--- config.mk ---
export PLATFORM = asap7
export DESIGN_NAME = mem_arbiter_flat
export DESIGN_NICKNAME = d
export VERILOG_FILES = /design/src/rtl/mem_arbiter_if.sv /design/src/rtl/mem_arbiter.sv /design/src/flat_wrapper.sv
export SDC_FILE = /design/constraint.sdc
export NUM_CORES = 1
export LEC_CHECK = 0
export BUFFER_PORTS_ARGS = -buffer_cell BUFx2_ASAP7_75t_R
export CORE_ASPECT_RATIO = 0.5
export CORE_MARGIN = 1.5
export CORE_UTILIZATION = 40
export CORNER = TC
export CTS_BUF_LIST = BUFx4_ASAP7_75t_R BUFx8_ASAP7_75t_R
export CTS_CLUSTER_DIAMETER = 20
export DETAILED_ROUTE_END_ITERATION = 7
export GPL_ROUTABILITY_DRIVEN = 0
export PLACE_DENSITY = 0.68
export SETUP_SLACK_MARGIN = 2.0
export SKIP_LAST_GASP = 1
export SLEW_MARGIN = 20
export SYNTH_ARGS = -nofsm -noshare
export SYNTH_HDL_FRONTEND = slang
export SYNTH_SLANG_ARGS = --single-unit
export TNS_END_PERCENT = 30
--- constraint.sdc ---
# times in ps, capacitances in fF
create_clock -name CLK -period 280 [get_ports CLK]
set_input_delay 56 -clock CLK [delete_from_list [all_inputs] [get_ports CLK]]
set_output_delay 56 -clock CLK [all_outputs]
set_load 1 [all_outputs]
--- src/rtl/mem_arbiter_if.sv ---
// Bundle of the requester-side (IF/MEM stage) and RAM-side signals of the
// memory arbiter. The arbiter uses the slave modport; the environment
// (requesters plus RAM) uses the master modport.
interface mem_arbiter_if #(
   parameter int WORD_W = 32,
   parameter int ADDR_W = 32
);
   // instruction requester
   logic              iREN;
   logic [ADDR_W-1:0] iaddr;
   logic              ihit;
   logic [WORD_W-1:0] iload;
   // data requester
   logic              dREN;
   logic              dWEN;
   logic [ADDR_W-1:0] daddr;
   logic [WORD_W-1:0] dstore;
   logic              dhit;
   logic [WORD_W-1:0] dload;
   // RAM port
   logic              ramREN;
   logic              ramWEN;
   logic [ADDR_W-1:0] ramaddr;
   logic [WORD_W-1:0] ramstore;
   logic [WORD_W-1:0] ramload;
   logic [1:0]        ramstate;
   // status
   logic              err;

   modport slave (
      input  iREN, iaddr, dREN, dWEN, daddr, dstore, ramload, ramstate,
      output ihit, iload, dhit, dload, ramREN, ramWEN, ramaddr, ramstore, err
   );

   modport master (
      output iREN, iaddr, dREN, dWEN, daddr, dstore, ramload, ramstate,
      input  ihit, iload, dhit, dload, ramREN, ramWEN, ramaddr, ramstore, err
   );
endinterface

--- src/rtl/mem_arbiter.sv ---
// mem_arbiter: shares one single-ported RAM between the instruction-fetch
// and data requesters. One request is latched at a time and driven to the
// RAM until it reports ACCESS; completion is signalled by a one-cycle
// ihit/dhit pulse. Data has priority, but after MAX_DATA_STREAK consecutive
// data grants with a fetch waiting, the fetch is forced through.
module mem_arbiter #(
   parameter int WORD_W          = 32,
   parameter int ADDR_W          = 32,
   parameter int MAX_DATA_STREAK = 4
) (
   input  logic         CLK,
   input  logic         RST,
   mem_arbiter_if.slave bus
);
   localparam logic [1:0] RAM_ACCESS = 2'd2;
   localparam logic [1:0] RAM_ERROR  = 2'd3;
   localparam logic [3:0] STREAK_MAX = 4'(MAX_DATA_STREAK);

   typedef enum logic [1:0] {IDLE, IACC, DACC, RESP} state_t;

   state_t            state_q,  state_d;
   logic [ADDR_W-1:0] addr_q,   addr_d;
   logic [WORD_W-1:0] store_q,  store_d;
   logic              wr_q,     wr_d;
   logic [3:0]        streak_q, streak_d;
   logic              ihit_q,   ihit_d;
   logic              dhit_q,   dhit_d;
   logic [WORD_W-1:0] iload_q,  iload_d;
   logic [WORD_W-1:0] dload_q,  dload_d;
   logic              err_q,    err_d;

   logic dreq;
   logic force_fetch;

   assign dreq        = bus.dREN | bus.dWEN;
   assign force_fetch = bus.iREN & (streak_q == STREAK_MAX);

   // Next-state logic: grant in IDLE, wait for ACCESS, one RESP cycle for the hit pulse.
   always_comb begin
      state_d  = state_q;
      addr_d   = addr_q;
      store_d  = store_q;
      wr_d     = wr_q;
      streak_d = streak_q;
      ihit_d   = 1'b0;
      dhit_d   = 1'b0;
      iload_d  = iload_q;
      dload_d  = dload_q;
      err_d    = err_q;
      case (state_q)
         IDLE: begin
            if (dreq && !force_fetch) begin
               state_d = DACC;
               addr_d  = bus.daddr;
               store_d = bus.dstore;
               // a simultaneous read+write is a requester bug: do the write, flag it
               wr_d    = bus.dWEN;
               if (bus.dREN && bus.dWEN) begin
                  err_d = 1'b1;
               end
               // the streak only counts data grants that made a fetch wait
               if (bus.iREN) begin
                  streak_d = (streak_q == STREAK_MAX) ? STREAK_MAX : streak_q + 4'd1;
               end else begin
                  streak_d = '0;
               end
            end else if (bus.iREN) begin
               state_d  = IACC;
               addr_d   = bus.iaddr;
               streak_d = '0;
            end
         end
         IACC: begin
            if (bus.ramstate == RAM_ACCESS) begin
               iload_d = bus.ramload;
               ihit_d  = 1'b1;
               state_d = RESP;
            end else if (bus.ramstate == RAM_ERROR) begin
               // keep strobing; the RAM is expected to retry the access
               err_d = 1'b1;
            end
         end
         DACC: begin
            if (bus.ramstate == RAM_ACCESS) begin
               if (!wr_q) begin
                  dload_d = bus.ramload;
               end
               dhit_d  = 1'b1;
               state_d = RESP;
            end else if (bus.ramstate == RAM_ERROR) begin
               err_d = 1'b1;
            end
         end
         RESP: begin
            // requests are deliberately not sampled here so the requester
            // has one edge to drop or change its request after the hit
            state_d = IDLE;
         end
         default: begin
            state_d = IDLE;
         end
      endcase
   end

   // State and latched-request registers; reset abandons any access in flight.
   always_ff @(posedge CLK) begin
      if (RST) begin
         state_q  <= IDLE;
         addr_q   <= '0;
         store_q  <= '0;
         wr_q     <= 1'b0;
         streak_q <= '0;
         ihit_q   <= 1'b0;
         dhit_q   <= 1'b0;
         iload_q  <= '0;
         dload_q  <= '0;
         err_q    <= 1'b0;
      end else begin
         state_q  <= state_d;
         addr_q   <= addr_d;
         store_q  <= store_d;
         wr_q     <= wr_d;
         streak_q <= streak_d;
         ihit_q   <= ihit_d;
         dhit_q   <= dhit_d;
         iload_q  <= iload_d;
         dload_q  <= dload_d;
         err_q    <= err_d;
      end
   end

   // RAM strobes are decoded from state; address/data hold their last latched values.
   assign bus.ramREN   = (state_q == IACC) | ((state_q == DACC) & ~wr_q);
   assign bus.ramWEN   = (state_q == DACC) & wr_q;
   assign bus.ramaddr  = addr_q;
   assign bus.ramstore = store_q;

   assign bus.ihit  = ihit_q;
   assign bus.dhit  = dhit_q;
   assign bus.iload = iload_q;
   assign bus.dload = dload_q;
   assign bus.err   = err_q;
endmodule

--- src/flat_wrapper.sv ---
// flat-port wrapper written by rule: the top's interface ports become plain ports
module mem_arbiter_flat 
#(
   parameter int WORD_W          = 32,
   parameter int ADDR_W          = 32,
   parameter int MAX_DATA_STREAK = 4
)
  (CLK, RST, bus_iREN, bus_iaddr, bus_dREN, bus_dWEN, bus_daddr, bus_dstore, bus_ramload, bus_ramstate, bus_ihit, bus_iload, bus_dhit, bus_dload, bus_ramREN, bus_ramWEN, bus_ramaddr, bus_ramstore, bus_err);
  mem_arbiter_if #(.WORD_W(WORD_W), .ADDR_W(ADDR_W)) bus_i ();
  input  logic CLK;
  input  logic RST;
  input wire logic [$bits(bus_i.iREN)-1:0] bus_iREN;
  input wire logic [$bits(bus_i.iaddr)-1:0] bus_iaddr;
  input wire logic [$bits(bus_i.dREN)-1:0] bus_dREN;
  input wire logic [$bits(bus_i.dWEN)-1:0] bus_dWEN;
  input wire logic [$bits(bus_i.daddr)-1:0] bus_daddr;
  input wire logic [$bits(bus_i.dstore)-1:0] bus_dstore;
  input wire logic [$bits(bus_i.ramload)-1:0] bus_ramload;
  input wire logic [$bits(bus_i.ramstate)-1:0] bus_ramstate;
  output wire logic [$bits(bus_i.ihit)-1:0] bus_ihit;
  output wire logic [$bits(bus_i.iload)-1:0] bus_iload;
  output wire logic [$bits(bus_i.dhit)-1:0] bus_dhit;
  output wire logic [$bits(bus_i.dload)-1:0] bus_dload;
  output wire logic [$bits(bus_i.ramREN)-1:0] bus_ramREN;
  output wire logic [$bits(bus_i.ramWEN)-1:0] bus_ramWEN;
  output wire logic [$bits(bus_i.ramaddr)-1:0] bus_ramaddr;
  output wire logic [$bits(bus_i.ramstore)-1:0] bus_ramstore;
  output wire logic [$bits(bus_i.err)-1:0] bus_err;
  assign bus_i.iREN = bus_iREN;
  assign bus_i.iaddr = bus_iaddr;
  assign bus_i.dREN = bus_dREN;
  assign bus_i.dWEN = bus_dWEN;
  assign bus_i.daddr = bus_daddr;
  assign bus_i.dstore = bus_dstore;
  assign bus_i.ramload = bus_ramload;
  assign bus_i.ramstate = bus_ramstate;
  assign bus_ihit = bus_i.ihit;
  assign bus_iload = bus_i.iload;
  assign bus_dhit = bus_i.dhit;
  assign bus_dload = bus_i.dload;
  assign bus_ramREN = bus_i.ramREN;
  assign bus_ramWEN = bus_i.ramWEN;
  assign bus_ramaddr = bus_i.ramaddr;
  assign bus_ramstore = bus_i.ramstore;
  assign bus_err = bus_i.err;
  mem_arbiter #(.WORD_W(WORD_W), .ADDR_W(ADDR_W), .MAX_DATA_STREAK(MAX_DATA_STREAK)) u_core (.CLK(CLK), .RST(RST), .bus(bus_i));
endmodule
==> flow_summary.ini, run 1 <==
[global_route]
grtUsageTotal = 0.0854
grt_pass1_vias = 6907
grt_max_degree = 64
grt_overflow = 0
grt_pass1_wl_microns = 3560

[final_layout]
final_cell_area_sq_um = 114
drive_above_1_share = 0.505
final_nets = 1075
fillers = 1116
final_cell_mix = 266 x BUFx2, 142 x INVx1, 138 x DFFHQNx1, 98 x OA211x2, 65 x NAND2x1
stdcell_count = 1029
layout_commonest_cell = BUFx2
regArea_sq_um = 40.2
multiInputGateArea_sq_um = 36.9
area_growth_syn_to_layout_pct = 28.3
n_antenna_cell = 0

[place]
dpl_cell_area_sq_um = 109
place_ws_ps = 16.2
port_buffers = 267
dp_cells = 991
dp_hpwl_microns = 1750

[synth]
ys_ff_latch = 138
ys_types = 31
synth_area_per_cell_sq_um = 0.130
ys_warn_count = 1
synth_nets = 817
synthCells = 682
mappedNetlistArea_sq_um = 88.7
yosysSeqAreaShare = 0.454

[cts]
cts_buffer_depth = 2
cts_hold_buf = 0
cts_tree = done
clock_latency_ps = 78
path_clk_slew_ps = 18
htree_levels = 4
cts_buffers = 17
cts.sinks = 138
cts_root_buf = BUFx4

[setup_path]
critPathTopFamily = flip-flops
cp_num_buf_inv = 2
worst_ep_arrival_time_ps = 224
cpMaxStageDelayCell = DFFHQNx1
r2r_slack_ps = 3
r2r-start = u_core.streak_q[0]
critical-path-max-stage-delay_ps = 58
worstPathMaxFanout = 4
rr_worst_depth = 4
worstPathRequired_ps = 224
worstSetupEndpointType = output pin
cpMostUsedCell = BUFx3
worstSetupPathType = reg -> out
crit_chain = BUFx3, AND2x4, AO21x1, BUFx3
reg2reg_to = u_core.bus.ramstore[20]
cp-start-kind = flop

[drt]
wl_per_cell_microns = 2.28
vias_per_cell = 7.17
drt-initial-drc-count = 225
drcViolationCount = 0
ant_nets = 0
drt-total-wl_microns = 2350
firstDrtPassIters = 4
via_count = 7376

[floorplan]
core-area_sq_um = 216
start_util = 0.412
io_pins = 268
fp.dieArea_sq_um = 326
die_w_microns = 24.1
dieHeight_microns = 13.5
placementRows = 38

[sta]
max_freq_ghz = 3.57
rsz0062_at_grt = yes
hold_viol = 0
maxSlewViolCount = 0
fin_setup_tns_ps = -0.367
fin_crit_sh = 1.00
final-setup-viol-count = 1
slew_headroom = 0.672
worst_slack_ps = -0.367
hold-worst-slack_ps = 9.19
worstMarginPinSlew_ps = 105
layout_min_cycle_time_ps = 280
skew_ps = 4.41

[power]
swShare = 0.277
ir_worst_vdd_uv = 6670
netSwitchingPower_w = 0.000415
p_int_w = 0.00108
seqPwrFrac = 0.455
leakage_nw = 108
combinationalPowerShare = 0.219
p_clk_frac = 0.327
p_per_area_nw_per_um2 = 13200

[worst_hold_path]
hp-start = bus_ramload[2]
whs_path_depth = 2
min_to = u_core.bus.iload[2]
hold_path_class = in -> reg

[outcome]
status = complete, but fails checks
violations = negative setup slack

[flow_run]
max_cap_violations = 0
kinds of logic after synthesis:
family	Yosys count	synth area share
compound gates	143	0.204
xor+xnor	3	0.00542
buf+inv	206	0.132
flops	138	0.454
simple gates	192	0.205
cell type report:
class | count | share of cell area
Clock inverter | 13 | 0.0118
Timing Repair Buffer | 301 | 0.208
Sequential cell | 138 | 0.354
Clock buffer | 19 | 0.0286
Tap cell | 76 | 0.0195
Inverter | 143 | 0.0552
Multi-Input combinational cell | 339 | 0.324
metrics by stage:
step | util | power [W]
global route | 0.528 | 0.00154
global placement | 0.504 | 0.00102
detailed placement | 0.504 | 0.00102
floorplan | - | 0.000912
finish | 0.528 | 0.00150
CTS | 0.527 | 0.00151
cell usage after synthesis:
cell        n  area, sq um
AOI21x1     2        0.233
AO33x2      1        0.146
OR5x1       2        0.233
INVx1     143         6.25
NOR2x2      1        0.146
AO221x1     4        0.583
BUFx6f      9         1.31
OA21x2      3        0.306
OAI21x1     3        0.350
AND3x1     38         3.32
AO32x1      1        0.117
NOR2x1      4        0.350
AO21x1      2        0.175
OR3x1      33         2.89
BUFx3      14         1.22
AND5x1     33         3.85
DFFHQNx1  138         40.2
AO31x2      1        0.233
NAND2x1    65         5.69
AO221x2    28         4.49
OR4x1       2        0.204
AND2x4      2        0.292
XOR2x2      1        0.160
AND4x1      2        0.204
NAND2x2     2        0.292
BUFx2      39         2.84
AND2x2      7        0.612
BUFx4f      1        0.117
XNOR2x2     2        0.321
OR2x2       1       0.0875
OA211x2    98         11.4
worst max path at each step:
stage / from / to / slack [ps] / cells after the start
after floorplan: u_core.state_q[1] / u_core.bus.iload[5] / 31 / 6
after global placement: bus_iREN / u_core.bus.ramaddr[29] / 18 / 6
after detailed placement: bus_iREN / u_core.bus.ramaddr[25] / 16 / 6
after CTS: u_core.state_q[0] / bus_ramREN / -4 / 4
after global routing: u_core.state_q[0] / bus_ramREN / -13 / 4
final: u_core.state_q[0] / bus_ramREN / -0.4 / 4
timing repair:
item,4_1_cts,5_1_grt
pin swaps,0,1
gates resized for setup,2,0
cloned,0,1
endpoints found under the setup margin,2,25
setup buffers,4,1
per-layer routing:
metal | GRT usage | routed length [microns] | vias to the layer above
M4 | 0.0400 | 232 | 225
M1 | - | - | 2863
M7 | 0 | 0 | -
M2 | 0.171 | 818 | 3741
M6 | 0 | 0 | 0
M5 | 0.0528 | 249 | 0
M3 | 0.159 | 1050 | 547
sequential cells by signal, indices dropped and copies added (netlist names):
signal,count
u_core.bus.dload,32
u_core.bus.ihit,1
u_core.bus.ramstore,32
u_core.streak_q,4
u_core.state_q,2
u_core.bus.dhit,1
u_core.wr_q,1
u_core.bus.err,1
u_core.bus.iload,32
u_core.bus.ramaddr,32
power by group through the flow:
stage / sequential (W) / combinational [W] / clock, W
finish: 0.000681 / 0.000327 / 0.000489
floorplan: 0.000700 / 0.000211 / 0
detailed placement: 0.000702 / 0.000322 / 0
global route: 0.000682 / 0.000346 / 0.000516
global placement: 0.000702 / 0.000319 / 0
CTS: 0.000681 / 0.000328 / 0.000496
Note: power is estimated with default switching activity, not from simulation.
==> run 2, diff against run 1 <==
--- a/config.mk
+++ b/config.mk
@@ -5,16 +5,14 @@
 export SDC_FILE = /design/constraint.sdc
 export NUM_CORES = 1
 export LEC_CHECK = 0
-export BUFFER_PORTS_ARGS = -buffer_cell BUFx2_ASAP7_75t_R
 export CORE_ASPECT_RATIO = 0.5
-export CORE_MARGIN = 1.5
 export CORE_UTILIZATION = 40
 export CORNER = TC
 export CTS_BUF_LIST = BUFx4_ASAP7_75t_R BUFx8_ASAP7_75t_R
 export CTS_CLUSTER_DIAMETER = 20
 export DETAILED_ROUTE_END_ITERATION = 7
+export DONT_BUFFER_PORTS = 1
 export GPL_ROUTABILITY_DRIVEN = 0
-export PLACE_DENSITY = 0.68
 export SETUP_SLACK_MARGIN = 2.0
 export SKIP_LAST_GASP = 1
 export SLEW_MARGIN = 20
==> constraint.sdc (replaced) <==
# times in ps, capacitances in fF
create_clock -name CLK -period 300 [get_ports CLK]
set_input_delay 60 -clock CLK [delete_from_list [all_inputs] [get_ports CLK]]
set_output_delay 60 -clock CLK [all_outputs]
set_load 1 [all_outputs]
==> flow_summary.ini, run 2 (synthesized netlist as in run 1, its figures left out) <==
[final_layout]
layout_commonest_cell = INVx1
drive_above_1_share = 0.368
area_growth_syn_to_layout_pct = 10.3
n_antenna_cell = 0
final_cell_mix = 142 x INVx1, 138 x DFFHQNx1, 98 x OA211x2, 76 x BUFx2, 65 x NAND2x1
final_util = 0.454
final_nets = 870

[cts]
path_clk_slew_ps = 16
postCtsResizedCells = 0
cts.sinks = 138
htree_levels = 4
clock_latency_ps = 79
cts_buffer_depth = 2
cts_root_buf = BUFx4
cts_tree = done
cts_buffers = 17

[floorplan]
start_util = 0.412
fp.dieArea_sq_um = 289
placementRows = 38
io_pins = 268
dieHeight_microns = 12.5
core-area_sq_um = 216
die_w_microns = 23.1

[worst_hold_path]
hp-start = bus_daddr[14]
min_to = u_core.bus.ramaddr[14]
whs_path_depth = 2
hold_path_class = in -> reg

[sta]
final-setup-viol-count = 0
skew_ps = 4.47
rsz0062_at_grt = no
hold-worst-slack_ps = 7.30
fin_setup_tns_ps = 0
max_freq_ghz = 3.54
slew_headroom = 0.604
worstMarginPinSlew_ps = 127
layout_min_cycle_time_ps = 282
fin_crit_sh = 0.941
maxSlewViolCount = 0
hold_viol = 0

[outcome]
status = finished clean

[setup_path]
critPathTopFamily = simple AND/OR/NAND/NOR gates
worstPathMaxFanout = 23
cpMaxStageDelayCell = DFFHQNx1
r2r-start = u_core.streak_q[0]
worstPathRequired_ps = 373
worstSetupEndpointType = flop
r2r_slack_ps = 18
crit_chain = INVx1, OR5x1, BUFx3, AND5x1, AO221x1, BUFx2
reg2reg_to = u_core.bus.ramaddr[1]
cp-start-kind = flop
worstSetupPathType = reg -> reg
worst_ep_arrival_time_ps = 355
critical-path-max-stage-delay_ps = 68
rr_worst_depth = 6
cp_num_buf_inv = 3

[drt]
vias_per_cell = 7.89
firstDrtPassIters = 4
wl_m2_microns = 723
top_layer = M5
wl_per_cell_microns = 2.51
drcViolationCount = 0
drt-initial-drc-count = 323
m3_length_microns = 870
ant_nets = 0
via_count = 6481
drt-total-wl_microns = 2060
wl_m4_microns = 254

[power]
p_per_area_nw_per_um2 = 13600
ir_worst_vdd_uv = 4240
leakage_nw = 85.9

[place]
dp_hpwl_microns = 1410
port_buffers = 0

[global_route]
grt_pass1_wl_microns = 3050
grt_max_degree = 66
grtUsageTotal = 0.0838
grt_overflow = 0
grt_pass1_vias = 5839

[flow_run]
max_cap_violations = 0
-- run 2: worst max-delay path by stage --
| stage | start | end | slack (ps) | depth (start not counted) |
|---|---|---|---|---|
| 6_report | u_core.streak_q[0] | u_core.bus.ramaddr[1] | 18 | 6 |
| 5_1_grt | u_core.state_q[0] | bus_ramREN | 11 | 3 |
| 4_1_cts | u_core.state_q[0] | bus_ramREN | 18 | 3 |
| 3_5_place_dp | u_core.streak_q[0] | u_core.bus.ramstore[5] | 31 | 4 |
| 3_3_place_gp | u_core.streak_q[0] | u_core.bus.ramstore[5] | 32 | 4 |
| 2_1_floorplan | u_core.state_q[1] | u_core.bus.iload[5] | 51 | 6 |
-- run 2: area by class of cell --
class	count	area [sq um]
Clock inverter	6	0.467
Tap cell	76	2.22
Fill cell	993	118
Timing Repair Buffer	97	7.96
Clock buffer	23	3.95
Multi-Input combinational cell	338	36.7
Inverter	143	6.28
Sequential cell	138	40.2
-- run 2: through the flow --
stage / cell area (sq um) / worst slack (ps) / instances / total power (W)
finish: 97.8 / 17.7 / 821 / 0.00133
global route: 97.8 / 11.0 / 821 / 0.00137
CTS: 96.1 / 18.1 / 797 / 0.00133
global placement: 87.7 / 32.3 / 714 / 0.000865
floorplan: 88.7 / 50.6 / 682 / 0.000851
detailed placement: 87.7 / 31.3 / 714 / 0.000866
-- run 2: report_power, final --
group	internal, W	switching, W	total (W)
sequential	0.000618	0.0000184	0.000637
clock	0.000260	0.000201	0.000461
combinational	0.000113	0.000123	0.000235
-- run 2: what timing repair did --
action                     4_1_cts  5_1_grt
setup endpoints to repair        1        0
setup buffers                    2        0
hold endpoints to repair        83       22
hold buffers                    52       24
-- run 2: routing by layer --
| layer | up-vias | track usage |
|---|---|---|
| M4 | 217 | 0.0479 |
| M7 | - | 0 |
| M6 | 0 | 0 |
| M3 | 562 | 0.143 |
| M2 | 3253 | 0.177 |
| M5 | 0 | 0.0498 |
| M1 | 2449 | - |
==> run 3, diff against run 2 <==
--- a/config.mk
+++ b/config.mk
@@ -6,7 +6,7 @@
 export NUM_CORES = 1
 export LEC_CHECK = 0
 export CORE_ASPECT_RATIO = 0.5
-export CORE_UTILIZATION = 40
+export CORE_UTILIZATION = 29
 export CORNER = TC
 export CTS_BUF_LIST = BUFx4_ASAP7_75t_R BUFx8_ASAP7_75t_R
 export CTS_CLUSTER_DIAMETER = 20
==> flow_summary.ini, run 3 (synthesized netlist as in run 1, its figures left out) <==
[outcome]
status = finished clean

[global_route]
grt_pass1_wl_microns = 3180
grt_max_degree = 71
grt_overflow = 0
grtUsageTotal = 0.0675
grt_pass1_vias = 5604

[power]
ir_worst_vdd_uv = 3020
p_per_area_nw_per_um2 = 14300
leakage_nw = 79.8
finalPower_w = 0.00132

[floorplan]
fp.dieArea_sq_um = 384
dieHeight_microns = 14.4
start_util = 0.296
die_w_microns = 26.7
placementRows = 45
core-area_sq_um = 300
io_pins = 268

[cts]
postCtsResizedCells = 0
cts_hold_buf = 0
path_clk_slew_ps = 17
htree_levels = 4
cts_tree = done
cts_buffer_depth = 2
cts_buffers = 17
cts_root_buf = BUFx8
clock_latency_ps = 64
cts.sinks = 138
post-cts-setup-buffers = 0

[sta]
layout_min_cycle_time_ps = 292
skew_ps = 3.68
slew_headroom = 0.521
fin_crit_sh = 0.972
rsz0062_at_grt = no
fin_setup_tns_ps = 0
hold_viol = 0
maxSlewViolCount = 0
max_freq_ghz = 3.43
hold-worst-slack_ps = 8.72
worstMarginPinSlew_ps = 153
final-setup-viol-count = 0

[setup_path]
cp_num_buf_inv = 2
cp-start-kind = flop
critPathTopFamily = simple AND/OR/NAND/NOR gates
worstSetupPathType = reg -> reg
critical-path-max-stage-delay_ps = 77
worstSetupEndpointType = flop
cpMaxStageDelayCell = DFFHQNx1
worstPathRequired_ps = 351
worstPathMaxFanout = 64
worst_ep_arrival_time_ps = 343
crit_chain = INVx1, OR5x1, BUFx10, NAND2x1, OA211x2

[worst_hold_path]
hold_path_class = in -> reg

[drt]
drt-initial-drc-count = 297
wl_m4_microns = 226
drcViolationCount = 0
vias_per_cell = 8.20
drt-total-wl_microns = 2220
firstDrtPassIters = 4
wl_per_cell_microns = 2.92
wl_m2_microns = 706
m3_length_microns = 977
ant_nets = 0
via_count = 6227

[final_layout]
stdcell_count = 759
layout_commonest_cell = INVx1
n_antenna_cell = 0
final_cell_mix = 142 x INVx1, 138 x DFFHQNx1, 98 x OA211x2, 65 x NAND2x1, 38 x AND3x1
fillers = 1323
drive_above_1_share = 0.296
final_cell_area_sq_um = 92.6
final_nets = 791
area_growth_syn_to_layout_pct = 4.37

[place]
dpl_cell_area_sq_um = 87.8
dp_cells = 727
port_buffers = 0
dp_hpwl_microns = 1600

[flow_run]
max_cap_violations = 0
## run 3: cell type report
type	count	area, sq um	area share
clock inverters	12	1.31	0.0142
flip-flops and latches	138	40.2	0.435
repair buffers	18	1.98	0.0214
multi-input cells	338	36.7	0.397
clock buffers	20	3.43	0.0370
well taps	90	2.62	0.0283
inverters	143	6.28	0.0679
## run 3: worst register-to-register path, stage by stage (launching register included)
cell and delay, ps:
DFFHQNx1 77, INVx1 24, OR5x1 53, BUFx10 35
NAND2x1 60, OA211x2 30
## run 3: final timing paths
kind	startpoint	to	slack, ps	depth (start not counted)
worst max-delay path	u_core.state_q[0]	u_core.bus.dload[27]	8	5
worst min-delay path	bus_ramstate[0]	u_core.bus.ihit	9	2
worst max register to register	u_core.state_q[0]	u_core.bus.dload[27]	8	5
worst min register to register	u_core.bus.ramaddr[0]	u_core.bus.ramaddr[0]	76	2
## run 3: metrics by stage
step	worst slack, ps	utilization
detailed placement	23.6	0.293
global placement	28.1	0.293
floorplan	50.6	-
finish	8.41	0.309
global route	3.36	0.309
CTS	14.5	0.309
## run 3: layer usage
layer  up-vias  share of wire  track usage
M7           -              0            0
M6           0              0            0
M5           0           0.14       0.0551
M4         256           0.10       0.0307
M3         511           0.44        0.123
M2        3166           0.32        0.126
M1        2294              -            -
## run 3: power by group
part	switching, W	internal, W
registers	0.0000197	0.000617
clock network	0.000234	0.000241
logic	0.000115	0.0000965
